`config.mk`:
```
export PLATFORM = ihp-sg13g2
export DESIGN_NAME = fetch_stage
export DESIGN_NICKNAME = d
export VERILOG_FILES = /design/src/rtl/fetch_stage.sv
export SDC_FILE = /design/constraint.sdc
export NUM_CORES = 1
export LEC_CHECK = 0
export ABC_AREA = 1
export BUFFER_PORTS_ARGS = -buffer_cell sg13g2_buf_2
export CORE_MARGIN = 25
export CORE_UTILIZATION = 45
export DETAILED_ROUTE_END_ITERATION = 6
export PLACE_DENSITY = 0.76
export SYNTH_ARGS = -nofsm -noshare
export SYNTH_HDL_FRONTEND = slang
export SYNTH_SLANG_ARGS = --single-unit
```
`constraint.sdc`:
```
create_clock -name clk -period 6 [get_ports clk]
set_clock_uncertainty 0.1 [all_clocks]
set_input_delay 0.9 -clock clk [delete_from_list [all_inputs] [get_ports clk]]
set_output_delay 0.9 -clock clk [all_outputs]
set_load 0.005 [all_outputs]
```
`src/rtl/fetch_stage.sv`:
```
// Instruction-fetch stage: issues one imem request at a time, computes the next PC,
// and captures responses into the IF/ID register through a one-entry skid buffer.
module fetch_stage #(
  parameter int                    DATA_WIDTH = 32,
  parameter logic [DATA_WIDTH-1:0] NOP_INSTR  = 32'h0000_0013
) (
  input  logic                  clk,
  input  logic                  rst,
  input  logic [DATA_WIDTH-1:0] pc_i,
  output logic [DATA_WIDTH-1:0] pc_next_o,
  output logic                  imem_req_o,
  output logic [DATA_WIDTH-1:0] imem_addr_o,
  input  logic                  imem_gnt_i,
  input  logic                  imem_rvalid_i,
  input  logic [DATA_WIDTH-1:0] imem_rdata_i,
  input  logic                  redirect_i,
  input  logic [DATA_WIDTH-1:0] redirect_target_i,
  input  logic                  stall_i,
  output logic [DATA_WIDTH-1:0] instr_o,
  output logic [DATA_WIDTH-1:0] instr_pc_o,
  output logic [DATA_WIDTH-1:0] instr_pcplus4_o,
  output logic                  instr_valid_o
);

  typedef enum logic [2:0] {IDLE, REQ, WAIT, HOLD, DRAIN} state_t;

  state_t                state, state_next;
  logic [DATA_WIDTH-1:0] pending_pc;
  logic [DATA_WIDTH-1:0] skid_data;
  logic                  skid_valid;
  logic                  ifid_ready;
  logic                  granted;
  logic                  load_resp;
  logic                  load_skid;
  logic                  store_skid;

  assign ifid_ready = !instr_valid_o || !stall_i;

  always_ff @(posedge clk) begin
    if (rst) state <= IDLE;
    else     state <= state_next;
  end

  // A redirect in DRAIN before the stale response arrives keeps draining, so a
  // late response can never be mistaken for the first post-redirect fetch.
  always_comb begin
    state_next = state;
    unique case (state)
      IDLE:  state_next = REQ;
      REQ: begin
        if (redirect_i)      state_next = imem_gnt_i ? DRAIN : REQ;
        else if (imem_gnt_i) state_next = WAIT;
      end
      WAIT: begin
        if (redirect_i)         state_next = imem_rvalid_i ? REQ : DRAIN;
        else if (imem_rvalid_i) state_next = ifid_ready ? REQ : HOLD;
      end
      HOLD:  if (redirect_i || !stall_i) state_next = REQ;
      DRAIN: if (imem_rvalid_i) state_next = REQ;
      default: state_next = IDLE;
    endcase
  end

  always_comb begin
    imem_req_o  = (state == REQ);
    imem_addr_o = pc_i;
    granted     = (state == REQ) && imem_gnt_i;
    load_resp   = (state == WAIT) && imem_rvalid_i && ifid_ready && !redirect_i;
    store_skid  = (state == WAIT) && imem_rvalid_i && !ifid_ready && !redirect_i;
    load_skid   = (state == HOLD) && !stall_i && !redirect_i;
    if (redirect_i)   pc_next_o = redirect_target_i;
    else if (granted) pc_next_o = pc_i + DATA_WIDTH'(4);
    else              pc_next_o = pc_i;
  end

  // IF/ID register and skid buffer; a redirect flushes both and overrides stall.
  always_ff @(posedge clk) begin
    if (rst) begin
      pending_pc      <= '0;
      skid_valid      <= 1'b0;
      skid_data       <= NOP_INSTR;
      instr_valid_o   <= 1'b0;
      instr_o         <= NOP_INSTR;
      instr_pc_o      <= '0;
      instr_pcplus4_o <= '0;
    end else begin
      if (granted) pending_pc <= pc_i;
      if (redirect_i) begin
        instr_valid_o <= 1'b0;
        instr_o       <= NOP_INSTR;
        skid_valid    <= 1'b0;
      end else begin
        if (store_skid) begin
          skid_valid <= 1'b1;
          skid_data  <= imem_rdata_i;
        end else if (load_skid) begin
          skid_valid <= 1'b0;
        end
        if (load_resp || load_skid) begin
          instr_o         <= load_resp ? imem_rdata_i : skid_data;
          instr_pc_o      <= pending_pc;
          instr_pcplus4_o <= pending_pc + DATA_WIDTH'(4);
          instr_valid_o   <= 1'b1;
        end else if (!stall_i) begin
          instr_valid_o <= 1'b0;
        end
      end
    end
  end

endmodule

```
==> out/qor.csv, run 1 <==
stage,metric,value,unit
status,status,"complete, but fails checks",
status,violations,fanout limit,
grt,antenna_found_initial,0,
cells_and_area,final_net_count,1539,
sta,finalHoldViolations,0,
drt,wl_metal2,18500,um
clock_network,cts_sinks,162,
synth,yosysSeqAreaShare,53.7,%
synth,synth-seq-cells,162,
power,peakVddDrop,0.00203,V
synth,ys_types,26,
floorplan,taps,0,
sta,max_freq,249,MHz
grt,grt_use_total,8.87,%
clock_network,post-cts-setup-buffers,0,
cells_and_area,insertedDiodeCount,0,
clock_network,tritoncts,built,
cells_and_area,regArea,7940,um^2
sta,tightest_slew,0.581,ns
floorplan,core,32100,um^2
clock_network,insertion_delay,0.37,ns
sta,finalWorstPathRequiredPeriod,4.01,ns
worst_setup_path,worst_setup_path_start_kind,primary input,
clock_network,cts_hold_buf,0,
power,leakage,886,nW
cells_and_area,layout-drive-gt1-share,22.5,%
synth,synth_top_area_share,53.7,%
worst_setup_path,setup.worst_path.class,in2out,
sta,slew_headroom,76.8,%
power,p_sw_share,17.7,%
power,p_seq_share,53.0,%
synth,yosys_warnings,1,
synth,syn_avg_cell_area,15.2,um^2
clock_network,cts_buffers,49,
grt,first_global_vias,7956,
worst_setup_path,crit_arrival,3.01,ns
power,cellInternalPower,0.00242,W
clock_network,clkTransAtPathRegs,0.02,ns
worst_setup_path,cp-end-kind,primary output,
power,p_per_area,149,nW/um^2
sta,min_period_over_period,66.9,%
cells_and_area,multi_input_area,5490,um^2
synth,yosys.area.top_type,dfrbpq_1,
drt,drc,0,
power,p_clk_share,38.8,%
cells_and_area,syn2layout_area_growth,33.8,%
drt,dr_wl_metal3,16800,um
sta,setup_viol,0,
floorplan,start_util,46.1,%
cells_and_area,utilization,61.6,%
power,total_power,0.00294,W
floorplan,io-pin-count,264,
sta,slew_violations,0,
placement,globalplace.congestion,0.623,
clock_network,ctsRootBufferMaster,buf_8,
placement,dp_slack,1.99,ns
synth,netlist_area,14800,um^2
sta,postLayoutSetupSlackWorst,1.99,ns
placement,dp_hpwl,30200,um
worst_hold_path,hold_path.class,reg2reg,
cells_and_area,num-fill-cells,1691,
floorplan,rows,47,
drt,drt_iter0_markers,386,
sta,drv_fanout,1,
synth,synth_cells,972,
drt,wire_per_inst,25.2,um
drt,firstDrtPassIters,5,
floorplan,dieArea,53400,um^2
clock_network,htreeDepth,5,
clock_network,cts_buffer_depth,3,
floorplan,die_h,231,um
sta,rsz0062_at_grt,false,
drt,routed_wl,36200,um
floorplan,die_w,231,um
grt,grt_overflow,0,
placement,io_buffers,263,
drt,vias,7557,
power,p_sw,0.000522,W
grt,grt_pass1_wl,55000,um
drt,ant_nets,0,
drt,wl_metal4,876,um
worst_setup_path,required,5.00,ns
grt,grt_max_degree,17,
drt,vias_per_cell,5.26,
job,max-cap-violations,0,
worst_setup_path,worstPathMaxFanout,5,
synth,synthTopCellsByArea,"dfrbpq_1 (54%), a21oi_1 (10%), o21ai_1 (8.8%)",
power,pwr-share-comb,8.2,%
clock_network,cts-resized-gates,0,
sta,setup_tns,0,ns
critical path, stage by stage:
cell     delay (ns)
buf_2          0.06
nand2_1        0.09
nor2_1         0.16
nand2_1        0.12
nor2_1         0.12
nand2_1        0.10
nor2_1         0.10
nand3_1        0.13
nor2_1         0.11
nand2_1        0.15
nor3_2         0.13
nand2_1        0.11
nor2_1         0.10
nand2_1        0.14
nor2_1         0.10
nand2_1        0.09
xnor2_1        0.11
o21ai_1        0.10
buf_2          0.11
power groups by stage:
stage	clock network [W]	registers (W)	logic [W]
floorplan	0	0.00157	0.000129
global placement	0	0.00157	0.000236
detailed placement	0	0.00157	0.000240
CTS	0.00116	0.00156	0.000241
global route	0.00121	0.00156	0.000272
finish	0.00114	0.00156	0.000240
state kept, by name, indices dropped and copies added (netlist names):
signal,flops
instr_pcplus4_o,30
instr_o,32
pending_pc,32
skid_data,32
state,3
instr_valid_o,1
instr_pc_o,32
stage by stage:
step / hold WS (ns) / cells / cell area [um^2]
global route: 0.203 / 1437 / 19800
floorplan: 0.166 / 1133 / 15900
detailed placement: 0.181 / 1386 / 18200
CTS: 0.189 / 1437 / 19800
finish: 0.186 / 1437 / 19800
global placement: 0.176 / 1386 / 18200
cells in the mapped netlist:
| library cell | count |
|---|---|
| nor4_1 | 3 |
| nor2_1 | 49 |
| nand2_2 | 2 |
| nand2_1 | 91 |
| a21oi_1 | 169 |
| nor2b_2 | 1 |
| buf_4 | 1 |
| nor2b_1 | 4 |
| nand3_1 | 22 |
| o21ai_1 | 144 |
| nand2b_1 | 13 |
| tiehi | 1 |
| nand4_1 | 9 |
| nor3_2 | 7 |
| a221oi_1 | 1 |
| mux2_1 | 2 |
| nor3_1 | 14 |
| dfrbpq_1 | 162 |
| buf_1 | 95 |
| xnor2_1 | 25 |
| xor2_1 | 2 |
| and2_1 | 4 |
| a21o_1 | 3 |
| a22oi_1 | 33 |
| inv_2 | 2 |
| inv_1 | 113 |
per-layer routing:
metal   part of all wire [%]  GRT usage [%]  vias up
Metal5                     0              0        -
Metal4                   2.4         0.0482        0
Metal3                    46           15.0      108
Metal2                    51           21.0     3315
Metal1                     -              -     4134
final cells by class:
type | instances | share of cell area (%)
repair buffers | 349 | 15.2
tie cells | 162 | 5.95
inverters | 115 | 3.19
clock buffers | 49 | 7.61
flip-flops and latches | 162 | 40.2
multi-input cells | 598 | 27.8
clock inverters | 2 | 0.0551
placed cells by master, fill, tap and decap left out:
cell type / Yosys / layout
nor4_1: 3 / 3
nor3_2: 7 / 7
xor2_1: 2 / 2
nand2b_1: 13 / 13
mux2_1: 2 / 2
nor3_1: 14 / 14
tiehi: 1 / 162
nand2_1: 91 / 91
nand4_1: 9 / 9
a22oi_1: 33 / 33
dfrbpq_1: 162 / 162
a21o_1: 3 / 3
nor2b_1: 4 / 4
inv_2: 2 / 2
a221oi_1: 1 / 1
inv_1: 113 / 115
a21oi_1: 169 / 169
nor2b_2: 1 / 1
buf_1: 95 / 86
nand2_2: 2 / 2
o21ai_1: 144 / 144
xnor2_1: 25 / 25
buf_16: 0 / 16
buf_2: 0 / 263
nor2_1: 49 / 49
and2_1: 4 / 4
nand3_1: 22 / 22
buf_8: 0 / 33
path summary, 6_finish.rpt:
check | startpoint | to | depth (start not counted) | slack (ns)
min | skid_data[6] | skid_data[6] | 2 | 0.19
max | imem_gnt_i | pc_next_o[19] | 19 | 1.99
max reg2reg | pending_pc[2] | instr_pcplus4_o[30] | 15 | 2.89
min reg2reg | skid_data[6] | skid_data[6] | 2 | 0.19
kinds of logic (layout without fill, tap and decap cells):
| family | after synthesis | after routing | share of synthesized area, % |
|---|---|---|---|
| muxes | 2 | 2 | 0.246 |
| buffers and inverters | 211 | 515 | 9.03 |
| AOI/OAI and AO/OA | 350 | 350 | 22.0 |
| xor gates and xnor gates | 27 | 27 | 2.65 |
| DFF | 162 | 162 | 53.7 |
| other | 1 | 162 | 0.0491 |
| and+or+nand+nor | 219 | 219 | 12.3 |
Note: power is estimated with default switching activity, not from simulation.
==> run 2, diff against run 1 <==
--- a/config.mk
+++ b/config.mk
@@ -5,12 +5,12 @@
 export SDC_FILE = /design/constraint.sdc
 export NUM_CORES = 1
 export LEC_CHECK = 0
-export ABC_AREA = 1
+export ABC_AREA = 0
 export BUFFER_PORTS_ARGS = -buffer_cell sg13g2_buf_2
 export CORE_MARGIN = 25
 export CORE_UTILIZATION = 45
 export DETAILED_ROUTE_END_ITERATION = 6
-export PLACE_DENSITY = 0.76
+export PLACE_DENSITY = 0.75
 export SYNTH_ARGS = -nofsm -noshare
 export SYNTH_HDL_FRONTEND = slang
 export SYNTH_SLANG_ARGS = --single-unit
==> constraint.sdc (replaced) <==
create_clock -name clk -period 3.9 [get_ports clk]
set_clock_uncertainty 0.1 [all_clocks]
set_input_delay 0.585 -clock clk [delete_from_list [all_inputs] [get_ports clk]]
set_output_delay 0.585 -clock clk [all_outputs]
set_load 0.005 [all_outputs]
==> run 2 against run 1 <==
  * The flow still finishes with violations (fanout limit)
  * Sequential power is 47% higher
  * Worst hold slack better by 0.0038 ns
  * Critical endpoint is now pc_next_o[25]
  * Critical path type unchanged
  * Combinational power hardly changed
==> out/qor.csv, run 2 <==
stage,metric,value,unit,change
drt,drt_iter0_markers,419,,+8.5%
floorplan,taps,0,,unchanged
worst_setup_path,worstPathMaxFanout,8,,+3
cells_and_area,multi_input_area,7070,um^2,+29%
grt,antenna_found_initial,0,,unchanged
sta,finalHoldViolations,0,,unchanged
clock_network,cts_buffers,49,,unchanged
clock_network,clkTransAtPathRegs,0.02,ns,about the same
synth,yosys_warnings,1,,unchanged
sta,finalWorstPathRequiredPeriod,2.52,ns,
clock_network,post-cts-setup-buffers,0,,unchanged
synth,synth_top_area_share,48.1,%,-5.7 points
drt,firstDrtPassIters,4,,-1
placement,io_buffers,263,,unchanged
floorplan,start_util,45.7,%,-0.34 points
drt,vias,8083,,+7.0%
grt,grt_overflow,0,,unchanged
placement,dp_hpwl,32100,um,+6.2%
synth,synth-seq-cells,162,,unchanged
clock_network,htreeDepth,5,,unchanged
worst_hold_path,hold_path.class,reg2reg,,
floorplan,io-pin-count,264,,unchanged
clock_network,cts_sinks,162,,unchanged
sta,tightest_slew,0.466,ns,-0.115 ns
synth,yosysMostFrequentCell,nand2_1,,
power,leakage,1060,nW,+20%
grt,grt_pass1_wl,58500,um,+6.5%
job,max-cap-violations,0,,unchanged
floorplan,core,36100,um^2,+13%
placement,globalplace.congestion,0.615,,-1.3%
clock_network,ctsRootBufferMaster,buf_8,,
cells_and_area,utilization,57.7,%,-3.9 points
sta,min_period_over_period,64.6,%,
cells_and_area,insertedDiodeCount,0,,unchanged
floorplan,die_w,242,um,+4.5%
sta,rsz0062_at_grt,false,,
status,status,"complete, but fails checks",,
grt,grt_max_degree,17,,unchanged
synth,ys_types,35,,+35%
floorplan,die_h,242,um,+4.5%
worst_setup_path,worst_setup_path_start_kind,primary input,,
worst_setup_path,rrSetupSlack,1.75,ns,-1.14 ns
clock_network,cts-resized-gates,0,,unchanged
clock_network,cts_buffer_depth,3,,unchanged
cells_and_area,final_cell_mix,"buf_2 (263), nand2_1 (246), dfrbpq_1 (162), tiehi (162), a21oi_1 (119)",,
synth,synth_flop_cell,dfrbpq_1,,
synth,syn_avg_cell_area,15.5,um^2,+2.2%
synth,netlist_area,16500,um^2,+12%
worst_setup_path,crit_arrival,1.84,ns,-1.17 ns
sta,setup_viol,0,,unchanged
cells_and_area,final_net_count,1597,,+3.8%
status,violations,fanout limit,,
sta,setup_tns,0,ns,unchanged
drt,wire_per_inst,26.1,um,+3.4%
cells_and_area,final_common_cell,buf_2,,
sta,slew_headroom,81.4,%,+4.6 points
synth,synthTopCellsByCount,"nand2_1 (246), dfrbpq_1 (162), a21oi_1 (119)",,
synth,yosysSeqAreaShare,48.1,%,-5.7 points
worst_setup_path,required,3.21,ns,-1.79 ns
drt,vias_per_cell,5.41,,+2.8%
drt,drc,0,,unchanged
sta,slew_violations,0,,unchanged
grt,first_global_vias,8401,,+5.6%
floorplan,dieArea,58300,um^2,+9.2%
worst_setup_path,cp-end-kind,primary output,,
synth,synthTopCellsByArea,"dfrbpq_1 (48%), nand2_1 (11%), a21oi_1 (6.5%)",,
grt,grt_use_total,8.76,%,-0.11 points
drt,ant_nets,0,,unchanged
drt,routed_wl,39000,um,+7.5%
synth,synth_cells,1063,,+9.4%
worst_setup_path,setup.worst_path.class,in2out,,
sta,drv_fanout,1,,unchanged
sta,max_freq,397,MHz,
cells_and_area,regArea,7940,um^2,unchanged
power,peakVddDrop,0.00702,V,+250%
synth,yosys.area.top_type,dfrbpq_1,,
clock_network,insertion_delay,0.37,ns,about the same
cells_and_area,layout-drive-gt1-share,21.5,%,-1.1 points
clock_network,tritoncts,built,,
cells_and_area,num-fill-cells,2005,,+19%
floorplan,rows,50,,+6.4%
clock_network,cts_hold_buf,0,,unchanged
cells_and_area,syn2layout_area_growth,26.1,%,
power,p_per_area,207,nW/um^2,+39%
run 2: area by class of cell:
type,instances,area share [%]
clock buffers,49,7.22
clock inverters,2,0.0523
inverters,15,0.392
multi-input cells,751,33.9
flip-flops and latches,162,38.1
tie cells,162,5.65
repair buffers,354,14.6
run 2: critical path, cell delays in order:
cell and delay (ns):
buf_2 0.12, buf_1 0.13, buf_1 0.13, buf_1 0.16, buf_1 0.16, buf_1 0.14
buf_1 0.17, nand2_1 0.09, o21ai_1 0.05, buf_2 0.10
run 2: power by group:
part / switching (W) / internal [W]
clock network: 0.000546 / 0.00122
registers: 0.0000244 / 0.00228
logic: 0.000140 / 0.0000979
run 2: per-layer routing:
| layer | routed length [um] | vias up | global-route usage (%) |
|---|---|---|---|
| Metal4 | 540 | 0 | 0 |
| Metal3 | 19000 | 113 | 15.3 |
| Metal5 | 0 | - | 0 |
| Metal2 | 19400 | 3640 | 20.2 |
| Metal1 | - | 4330 | - |
run 2: through the flow:
step	total power, W	hold slack (ns)	cells	setup WS (ns)	area [um^2]
after global routing	0.00442	0.207	1495	1.19	20800
after detailed placement	0.00256	0.186	1444	1.37	19300
after floorplan	0.00245	0.178	1224	1.80	17700
after CTS	0.00432	0.193	1495	1.37	20800
final	0.00431	0.190	1495	1.38	20800
after global placement	0.00256	0.183	1444	1.41	19300
run 2: kinds of logic after synthesis:
family / Yosys count / share of synthesized area [%]
buffers and inverters: 149 / 9.07
XOR/XNOR: 55 / 4.84
AND/OR/NAND/NOR: 481 / 24.1
multiplexers: 36 / 3.96
other: 1 / 0.0440
AO/OA/AOI/OAI: 179 / 9.92
flip-flops: 162 / 48.1
run 2: path summary, 6_finish.rpt:
check	from	depth (start not counted)	to
setup / recovery	redirect_i	10	pc_next_o[25]
setup reg to reg	state[0]	8	instr_o[19]
hold / removal	instr_pc_o[2]	2	instr_pc_o[2]
hold reg to reg	instr_pc_o[2]	2	instr_pc_o[2]
==> run 3, diff against run 2 <==
==> constraint.sdc (replaced) <==
create_clock -name clk -period 2.5 [get_ports clk]
set_clock_uncertainty 0.1 [all_clocks]
set_input_delay 0.375 -clock clk [delete_from_list [all_inputs] [get_ports clk]]
set_output_delay 0.375 -clock clk [all_outputs]
set_load 0.005 [all_outputs]
==> run 3 against run 2 <==
  * The flow still finishes with violations (fanout limit)
  * Cell count is 0.47% higher
  * Power is 56% higher
  * Clock power is 57% higher
  * Register-to-register slack worse by 1.1 ns
  * Core utilization is 0.17 points higher
  * Wire length is 2.3% higher
  * Largest cell class unchanged
  * Critical path depth is 3 lower
  * Combinational power is 58% higher
  * Cell area is 0.29% higher
  * Via count is 1.1% higher
  * Die area stayed put
  * Non-clock buffer count is 7 higher
  * Largest power group unchanged
==> out/qor.csv, run 3 (synthesis gave the netlist of run 2 again) <==
stage,metric,value,unit,change
status,status,"complete, but fails checks",,
status,violations,fanout limit,,
clock_network,insertion_delay,0.37,ns,about the same
grt,grt_use_total,8.95,%,+0.19 points
power,p_per_area,322,nW/um^2,+56%
floorplan,dieArea,58300,um^2,unchanged
cells_and_area,syn2layout_area_growth,26.5,%,
cells_and_area,layout-drive-gt1-share,21.7,%,+0.23 points
drt,wl_metal4,810,um,+50%
floorplan,taps,0,,unchanged
drt,wire_per_inst,26.6,um,+1.8%
worst_hold_path,hold_path.class,in2reg,,
drt,routed_wl,39900,um,+2.3%
sta,tightest_slew,0.556,ns,+0.0905 ns
clock_network,htreeDepth,5,,unchanged
placement,dp_slack,0.394,ns,-0.974 ns
sta,postLayoutSetupSlackWorst,0.225,ns,-1.15 ns
sta,drv_fanout,1,,unchanged
drt,drt_iter0_markers,489,,+17%
sta,finalWorstPathRequiredPeriod,2.27,ns,
clock_network,cts_hold_buf,0,,unchanged
floorplan,die_w,242,um,unchanged
sta,max_freq,440,MHz,
grt,antenna_found_initial,0,,unchanged
worst_setup_path,required,2.03,ns,-1.18 ns
clock_network,clkTransAtPathRegs,0.03,ns,about the same
job,max-cap-violations,0,,unchanged
cells_and_area,final_cell_mix,"buf_2 (268), nand2_1 (246), dfrbpq_1 (162), tiehi (162), a21oi_1 (119)",,
drt,dr_wl_metal3,19500,um,+2.6%
sta,finalHoldViolations,0,,unchanged
power,peakVddDrop,0.00635,V,-9.7%
floorplan,io-pin-count,264,,unchanged
grt,grt_max_degree,17,,unchanged
drt,drc,0,,unchanged
power,leakage,1060,nW,+0.11%
sta,setup_viol,0,,unchanged
drt,vias,8172,,+1.1%
clock_network,cts_buffer_depth,3,,unchanged
clock_network,post-cts-setup-buffers,0,,unchanged
clock_network,cts_sinks,162,,unchanged
cells_and_area,num-fill-cells,1984,,-1.0%
worst_setup_path,worstPathMaxFanout,8,,unchanged
clock_network,tritoncts,built,,
placement,dp_hpwl,32900,um,+2.4%
sta,min_period_over_period,91.0,%,
drt,firstDrtPassIters,5,,+1
cells_and_area,final_common_cell,buf_2,,
clock_network,cts_buffers,49,,unchanged
grt,first_global_vias,8614,,+2.5%
grt,grt_pass1_wl,59900,um,+2.4%
worst_setup_path,setup.worst_path.class,reg2out,,
floorplan,core,36100,um^2,unchanged
worst_setup_path,worst_setup_path_start_kind,register,,
placement,io_buffers,263,,unchanged
sta,rsz0062_at_grt,false,,
worst_setup_path,cp-end-kind,primary output,,
placement,globalplace.congestion,0.604,,-1.8%
floorplan,die_h,242,um,unchanged
sta,setup_tns,0,ns,unchanged
grt,grt_overflow,0,,unchanged
floorplan,start_util,45.7,%,unchanged
drt,ant_nets,0,,unchanged
clock_network,cts-resized-gates,0,,unchanged
clock_network,ctsRootBufferMaster,buf_8,,
cells_and_area,insertedDiodeCount,0,,unchanged
cells_and_area,final_net_count,1604,,+0.44%
drt,vias_per_cell,5.44,,+0.63%
floorplan,rows,50,,unchanged
sta,slew_headroom,77.8,%,-3.6 points
drt,wl_metal2,19600,um,+0.68%
worst_setup_path,crit_arrival,1.80,ns,-0.04 ns
sta,slew_violations,0,,unchanged
run 3: changes by cell type in the layout (fill, tap and decap cells not counted):
cell	change
buf_1	+2
buf_2	+5
run 3: path summary, 6_finish.rpt:
path | from | end | slack (ns) | cells past startpoint
setup / recovery | state[0] | pc_next_o[11] | 0.23 | 7
hold / removal | imem_rdata_i[15] | skid_data[15] | 0.08 | 3
setup reg to reg | state[2] | instr_pcplus4_o[29] | 0.66 | 8
hold reg to reg | instr_pc_o[7] | instr_pc_o[7] | 0.19 | 2
run 3: cell type report:
| class | instances | area, um^2 | share of cell area, % |
|---|---|---|---|
| Clock buffer | 49 | 1500 | 7.20 |
| Multi-Input combinational cell | 751 | 7070 | 33.8 |
| Inverter | 15 | 81.6 | 0.391 |
| Tie cell | 162 | 1180 | 5.63 |
| Timing Repair Buffer | 361 | 3110 | 14.9 |
| Sequential cell | 162 | 7940 | 38.0 |
| Clock inverter | 2 | 10.9 | 0.0521 |
run 3: worst max-delay path, cell delays in order, from the launching register on:
cell      delay, ns
dfrbpq_1       0.26
nor2b_2        0.19
nand4_1        0.38
buf_1          0.20
nor3_1         0.12
xnor2_1        0.12
o21ai_1        0.07
buf_2          0.09
run 3: report_power, final:
part           total [W]  switching (W)  internal, W
clock            0.00276       0.000856      0.00190
combinational   0.000376       0.000222     0.000154
sequential       0.00360      0.0000386      0.00356
total            0.00673        0.00112      0.00561
run 3: per-stage QoR:
step / hold WS, ns / instances / cell area (um^2) / total power (W) / util [%]
finish: 0.0828 / 1502 / 20900 / 0.00673 / 57.8
CTS: 0.0556 / 1502 / 20900 / 0.00675 / 57.8
floorplan: 0.178 / 1224 / 17700 / 0.00383 / -
detailed placement: 0.187 / 1451 / 19400 / 0.00400 / 53.6
global placement: 0.183 / 1451 / 19400 / 0.00399 / 53.6
global route: 0.0540 / 1502 / 20900 / 0.00691 / 57.8
run 3: per-layer routing:
metal / global-route usage, % / vias to the layer above / part of all wire, %
Metal5: 0 / - / 0
Metal1: - / 4355 / -
Metal3: 15.7 / 145 / 49
Metal2: 20.5 / 3672 / 49
Metal4: 0.0223 / 0 / 2.0
